$ cat src/rtl/rgb_led_sched.sv
// Priority scheduler and PWM driver for a shared active-low RGB status LED.
// Define RGB_LED_SCHED_PWM_EN to enable lvl-based PWM dimming; without it channels run at full duty.
module rgb_led_sched #(
    parameter int unsigned PRESCALE    = 12000,
    parameter int unsigned GAP_TICKS   = 100,
    parameter int unsigned BLINK_TICKS = 250
) (
    input  logic       clk,
    input  logic       rst_n,
    input  logic [2:0] req,
    input  logic [8:0] color,
    input  logic [2:0] blink,
    input  logic [7:0] lvl,
    output logic [2:0] grant,
    output logic [2:0] rgb
);
    localparam int unsigned PW = (PRESCALE > 1) ? $clog2(PRESCALE) : 1;
    localparam int unsigned GW = (GAP_TICKS > 1) ? $clog2(GAP_TICKS) : 1;
    localparam int unsigned BW = (BLINK_TICKS > 1) ? $clog2(BLINK_TICKS) : 1;

    typedef enum logic [1:0] {IDLE, ACTIVE, GAP} state_t;

    state_t        state;
    logic [PW-1:0] presc_cnt;
    logic [GW-1:0] gap_cnt;
    logic [BW-1:0] blink_cnt;
    logic          phase;
    logic          tick;
    logic          gap_done;
    logic          leave;
    logic [2:0]    higher;
    logic [2:0]    owner_color;
    logic          owner_blink;
    logic [2:0]    lit;
    logic [2:0]    drive;

    function automatic logic [2:0] pick(input logic [2:0] r);
        if (r[0])      return 3'b001;
        else if (r[1]) return 3'b010;
        else if (r[2]) return 3'b100;
        else           return 3'b000;
    endfunction

    assign tick = (presc_cnt == PW'(PRESCALE - 1));

    always_ff @(posedge clk or negedge rst_n) begin
        if (!rst_n)    presc_cnt <= '0;
        else if (tick) presc_cnt <= '0;
        else           presc_cnt <= presc_cnt + 1'b1;
    end

    // Sources with a lower index than the current owner may preempt it.
    assign higher   = {1'b0, grant[2], grant[2] | grant[1]};
    assign leave    = ~(|(req & grant)) | (|(req & higher));
    assign gap_done = (GAP_TICKS == 0) ? 1'b1 : (tick && gap_cnt == GW'(GAP_TICKS - 1));

    always_ff @(posedge clk or negedge rst_n) begin
        if (!rst_n) begin
            state     <= IDLE;
            grant     <= '0;
            gap_cnt   <= '0;
            blink_cnt <= '0;
            phase     <= 1'b1;
        end else begin
            case (state)
                IDLE: begin
                    if (|req) begin
                        state     <= ACTIVE;
                        grant     <= pick(req);
                        blink_cnt <= '0;
                        phase     <= 1'b1;
                    end
                end
                ACTIVE: begin
                    if (leave) begin
                        state   <= GAP;
                        grant   <= '0;
                        gap_cnt <= '0;
                    end else if (tick) begin
                        if (blink_cnt == BW'(BLINK_TICKS - 1)) begin
                            blink_cnt <= '0;
                            phase     <= ~phase;
                        end else begin
                            blink_cnt <= blink_cnt + 1'b1;
                        end
                    end
                end
                GAP: begin
                    if (gap_done) begin
                        if (|req) begin
                            state     <= ACTIVE;
                            grant     <= pick(req);
                            blink_cnt <= '0;
                            phase     <= 1'b1;
                        end else begin
                            state <= IDLE;
                        end
                    end else if (tick) begin
                        gap_cnt <= gap_cnt + 1'b1;
                    end
                end
                default: begin
                    state <= IDLE;
                    grant <= '0;
                end
            endcase
        end
    end

    // Colour and blink follow the owner's inputs live rather than a copy taken at grant.
    always_comb begin
        owner_color = '0;
        owner_blink = 1'b0;
        if (grant[0]) begin
            owner_color = color[2:0];
            owner_blink = blink[0];
        end else if (grant[1]) begin
            owner_color = color[5:3];
            owner_blink = blink[1];
        end else if (grant[2]) begin
            owner_color = color[8:6];
            owner_blink = blink[2];
        end
    end

    assign lit = (state == ACTIVE) ? (owner_color & {3{phase | ~owner_blink}}) : 3'b000;

`ifdef RGB_LED_SCHED_PWM_EN
    logic [7:0] pwm_cnt;
    logic [7:0] lvl_q;

    // lvl_q only reloads at the period boundary so duty never changes mid-period.
    always_ff @(posedge clk or negedge rst_n) begin
        if (!rst_n) begin
            pwm_cnt <= '0;
            lvl_q   <= '0;
        end else begin
            pwm_cnt <= pwm_cnt + 8'd1;
            if (pwm_cnt == 8'hFF) lvl_q <= lvl;
        end
    end

    assign drive = lit & {3{pwm_cnt < lvl_q}};
`else
    logic unused_lvl;
    assign unused_lvl = ^lvl;
    assign drive      = lit;
`endif

    always_ff @(posedge clk or negedge rst_n) begin
        if (!rst_n) rgb <= 3'b111;
        else        rgb <= ~drive;
    end
endmodule

$ cat config.mk
export PLATFORM = asap7
export DESIGN_NAME = rgb_led_sched
export DESIGN_NICKNAME = d
export VERILOG_FILES = /design/src/rtl/rgb_led_sched.sv
export SDC_FILE = /design/constraint.sdc
export NUM_CORES = 1
export LEC_CHECK = 0
export BUFFER_PORTS_ARGS = -buffer_cell BUFx2_ASAP7_75t_R
export CAP_MARGIN = 20
export CORE_MARGIN = 1
export CORE_UTILIZATION = 58
export CORNER = BC
export DETAILED_ROUTE_END_ITERATION = 8
export PLACE_DENSITY = 0.92
export SLEW_MARGIN = 20
export SYNTH_ARGS = -nofsm -noshare
export SYNTH_HDL_FRONTEND = slang
export SYNTH_SLANG_ARGS = --single-unit
$ cat constraint.sdc
# times in ps, capacitances in fF
create_clock -name clk -period 290 [get_ports clk]
set_input_delay 58 -clock clk [delete_from_list [all_inputs] [get_ports clk]]
set_output_delay 58 -clock clk [all_outputs]
set_load 3 [all_outputs]
Word level (Yosys, flattened, before mapping). Cells that the tools add are included.

Register bits: 38. Bits in latches: 0. RAM bits: 0. Memory bits (read-only): 0. Input bits: 25. Output and inout bits: 6. Logic and storage cells: 81. Memories: 0.

$add $sub $neg: 3. Multiply operators: 0. Divide/modulo/power cells: 0. Magnitude comparators: 0. Eq/ne operators: 13. Shift operators: 0. Muxes and demuxes: 36. Bitwise operators: 10. Reduce and logical (&&, ||, !) cells: 12.

Operator list (count): 8-bit two-way mux (5); 3-bit two-way mux (10); 8-bit case mux with 3 select lines (1); 7-bit two-way mux (3); 2-bit inequality test (second input constant) (8); 14-bit by 1-bit adder with 14-bit output (second input constant) (1); 14-bit == test (second input constant) (1); 14-bit two-way mux (1); 7-bit case mux with 2 select lines (1); 1-bit two-way mux (9); 3-bit case mux with 3 select lines (1); 3-bit OR reduction (3); 8-bit by 1-bit adder with 8-bit output (second input constant) (1); 8-bit == test (second input constant) (1); 4-bit AND reduction (2); 7-bit by 1-bit adder with 7-bit output (second input constant) (1); 7-bit == test (second input constant) (1); 3-bit bitwise AND (2); 2-bit two-way mux (3); 2-bit case mux with 3 select lines (1); 5-bit AND reduction (1); 3-bit by 2-bit bitwise AND with 3-bit output (1); 1-bit NOT (3); 3-bit NOT (1); other kinds (10) (12).

Longest topological paths before layout.
Word-level depth: 8. Gate-level depth with buffers: 7.

Worst setup path after synthesis. OpenSTA, ideal clock, no wires.

Kind: reg-to-reg. Start: reg presc_cnt[10]. End: reg phase. Arrival time: 221.9 ps. Required time: 275.1 ps. Setup slack: 53.2 ps. Cell stages (with the launch flop): 8. Path through: DFFASRHQNx1 > OR3x1 > OR5x1 > OR5x1 > BUFx2 > AO21x1 > AOI21x1 > AO32x1.

Cells in the longest elaborated chain, start to end: 4. Elaborated cells on any way between the ends: 5.

RTL lines: from (decl) (line 24) `logic [PW-1:0] presc_cnt;`; from (signal assigned) (line 49) `else presc_cnt <= presc_cnt + 1'b1;`; 14-bit == test (*) (line 44) `assign tick = (presc_cnt == PW'(PRESCALE - 1));`; 1-bit logical AND (line 55) `assign gap_done = (GAP_TICKS == 0) ? 1'b1 : (tick && gap_cnt == GW'(GAP_TICKS - 1));`; 2-bit inequality test (no source line); 5-bit AND reduction (no source line) (*); to (signal assigned) (line 82) `phase <= ~phase;`; to (decl) (line 27) `logic phase;`.

Every way passes the cells marked *; elsewhere a longest branch is shown, timed or not. A chain may end at the register's enable or synchronous reset.

Worst setup path after layout.
Start: reg presc_cnt[10]. End: reg blink_cnt[5].

Cells in the longest elaborated chain, start to end: 4. Elaborated cells on any way between the ends: 5.

RTL lines: 14-bit == test (*) (line 44); 1-bit logical AND (line 55); 2-bit inequality test (no source line); 4-bit AND reduction (no source line) (*); to (signal assigned) (line 84) `blink_cnt <= blink_cnt + 1'b1;`; to (decl) (line 26) `logic [BW-1:0] blink_cnt;`.

Marked as above.

==> results.json <==
{
  "outcome": "complete, no violations",
  "die_h_um": 9.41,
  "post-route-min-period_ps": 262,
  "period_share_pct": 90.2,
  "grt_pass1_vias": 2167,
  "crit_slowest_cell": "DFFASRHQNx1",
  "maxCapViolations": 0,
  "power_density_nw_per_um2": 18000,
  "numPortBuffers": 22,
  "design.die.area_sq_um": 88.6,
  "crit_type": "reg2reg",
  "gp_congestion": 0.541,
  "yosysWarnings": 1,
  "cts_buffers": 5,
  "post-synth-top-count-cell": "DFFASRHQNx1",
  "clock_skew_ps": 4.26,
  "n_fill_cell": 282,
  "fp.coreArea_sq_um": 53.5,
  "start_util_pct": 59.5,
  "ios": 31,
  "synth_cells": 222,
  "max_freq_mhz": 3820,
  "r2r_start": "presc_cnt[10]$_DFF_PN0_",
  "worstSkewPairLatency_ps": 40,
  "rrSetupSlack_ps": 28,
  "grt_usage_pct": 8.10,
  "cts_tree": "built",
  "synthTopCellsByCount": "DFFASRHQNx1, INVx1, AO21x1",
  "leakage_nw": 17.4,
  "path_buf_inv": 0,
  "final-hold-violation-count": 0,
  "grt_pass1_wl_um": 942,
  "ys.flop_type": "DFFASRHQNx1",
  "setup_tns_ps": 0,
  "peakVddDrop_v": 0.00432,
  "cp-start-kind": "flop",
  "cts_sinks": 38,
  "synth_top_cell_by_area": "DFFASRHQNx1",
  "postPlaceCellArea_sq_um": 36.6,
  "min_path_type": "in2reg",
  "rsz0062_at_grt": "no",
  "grt_max_degree": 39,
  "min_path_cells": 3,
  "num_vias": 2343,
  "std_cell_rows": 27,
  "path_cells": "OR3x1 -> OR5x1 -> OR5x1 -> OR3x2 -> NAND2x1 -> AO32x1",
  "rr_worst_depth": 6,
  "cts_hold_buf": 0,
  "worst_pin_slew_ps": 128,
  "slew_viol_final": 0,
  "first_pass_iters": 4,
  "clockBufferDepth": 2,
  "cp-end-kind": "flop",
  "post-cts-setup-buffers": 0,
  "htree_levels": 2,
  "setup_ws_ps": 28.5,
  "drt_iter0_drc": 46,
  "final_antenna_net_count": 0,
  "hold_end": "grant[2]$_DFFE_PN0P_",
  "synth.distinct_cells": 30,
  "avgSynthCellArea_sq_um": 0.144,
  "drt-total-wl_um": 549,
  "diodes": 0,
  "final_area_sq_um": 37.4,
  "r2r-end": "blink_cnt[5]$_DFFE_PN0P_",
  "cp_common_cell": "OR5x1",
  "clk_pin_slew_ps": 24,
  "post_route_cells_drive_above_1_share_pct": 24.4,
  "crit_path_max_incr_delay_ps": 53,
  "layout.nets": 312,
  "synthTopCellsByArea": "DFFASRHQNx1, OAI21x1, AO21x1, AND3x1, INVx1",
  "synth-seq-cells": 38,
  "pre_cts_ws_ps": 34.2,
  "setup_violations": 0,
  "area_growth_pct": 17.5,
  "arrival_ps": 288,
  "syn_area_sq_um": 31.9,
  "post_cts_resized": 0,
  "hpwl_um": 403,
  "die_x_um": 9.41,
  "wl_per_cell_um": 1.61,
  "cts_root_buffer": "BUFx2",
  "seq_area_frac_synth_pct": 45.2,
  "slew_headroom_pct": 60.0,
  "cp_max_fo": 8,
  "overflow": 0,
  "cp_top_family": "simple AND/OR/NAND/NOR gates",
  "async_flop_share_pct": 100,
  "cp.required_ps": 317,
  "synth_top_area_share_pct": 45.2,
  "drc": 0,
  "min_from": "req[2]",
  "vias_per_cell": 6.87
}
worst reg2reg max path, stage by stage, from the launching register on:
cell         delay [ps]
DFFASRHQNx1          53
OR3x1                29
OR5x1                33
OR5x1                47
OR3x2                39
NAND2x1              25
AO32x1               24
state kept, by name, summed over array words and instances (netlist names):
register,count
blink_cnt,8
gap_cnt,7
rgb,3
state,2
presc_cnt,14
phase,1
grant,3
power by group:
group          internal [mW]  total, mW  switching (mW)
Combinational          0.139      0.333           0.194
Sequential             0.177      0.205          0.0285
Clock                 0.0698      0.135          0.0649
how the worst max path moves through the flow:
stage,start,cells after the start,to
2_1_floorplan,presc_cnt[10]$_DFF_PN0_,7,phase$_DFFE_PN1P_
3_3_place_gp,presc_cnt[10]$_DFF_PN0_,6,blink_cnt[6]$_DFFE_PN0P_
3_5_place_dp,presc_cnt[10]$_DFF_PN0_,6,blink_cnt[6]$_DFFE_PN0P_
4_1_cts,presc_cnt[10]$_DFF_PN0_,6,blink_cnt[6]$_DFFE_PN0P_
5_1_grt,presc_cnt[10]$_DFF_PN0_,6,blink_cnt[5]$_DFFE_PN0P_
6_report,presc_cnt[10]$_DFF_PN0_,6,blink_cnt[5]$_DFFE_PN0P_
stage by stage:
step | total power, mW | utilization, % | hold slack (ps) | cells
floorplan | 0.492 | - | 32.2 | 259
global placement | 0.536 | 68.4 | 46.9 | 334
detailed placement | 0.540 | 68.4 | 48.4 | 334
CTS | 0.672 | 69.9 | 32.3 | 341
global route | 0.698 | 69.9 | 31.1 | 341
finish | 0.673 | 69.9 | 32.9 | 341
cells by family (layout without fill, tap and decap cells):
kind of cell	after synthesis	in the layout	synth area share, %
AO/OA/AOI/OAI	63	63	22.2
buffers and inverters	31	59	4.58
AND/OR/NAND/NOR	83	83	24.9
XOR/XNOR	6	6	3.02
flip-flops	38	38	45.2
other	1	38	0.137
layout make-up:
class | instances | area, sq um | share of cell area (%)
sequential | 38 | 14.4 | 38.5
multi-input combinational | 152 | 16.0 | 42.6
timing repair buffer | 24 | 1.78 | 4.75
inverter | 28 | 1.24 | 3.31
tap | 54 | 1.57 | 4.21
tie | 38 | 1.66 | 4.44
clock buffer | 7 | 0.831 | 2.22
cell usage in the layout, fill, tap and decap left out, drive strengths merged, types with 4 or more instances in the layout:
cell type / Yosys / final
DFFASRHQN: 38 / 38
TIEHI: 1 / 38
BUF: 3 / 31
INV: 28 / 28
AO21: 17 / 17
AND3: 14 / 14
OAI21: 13 / 13
OR3: 12 / 12
OR2: 11 / 11
OA21: 10 / 10
AND2: 9 / 9
NAND2: 9 / 9
AO32: 9 / 9
NOR2: 8 / 8
AO221: 5 / 5
XOR2: 5 / 5
OR4: 5 / 5
OR5: 4 / 4
AND5: 4 / 4
AOI21: 4 / 4
metal layers:
| metal | global-route usage (%) | wire [um] | vias to the layer above | share of wire, % |
|---|---|---|---|---|
| M4 | 2.28 | 49 | 19 | 8.9 |
| M3 | 16.6 | 290 | 145 | 53 |
| M5 | 2.39 | 16 | 0 | 2.9 |
| M2 | 18.1 | 192 | 1289 | 35 |
| M7 | 0 | 0 | - | 0 |
| M6 | 0 | 0 | 0 | 0 |
| M1 | - | - | 890 | - |
Power figures use the tool's default switching activity.
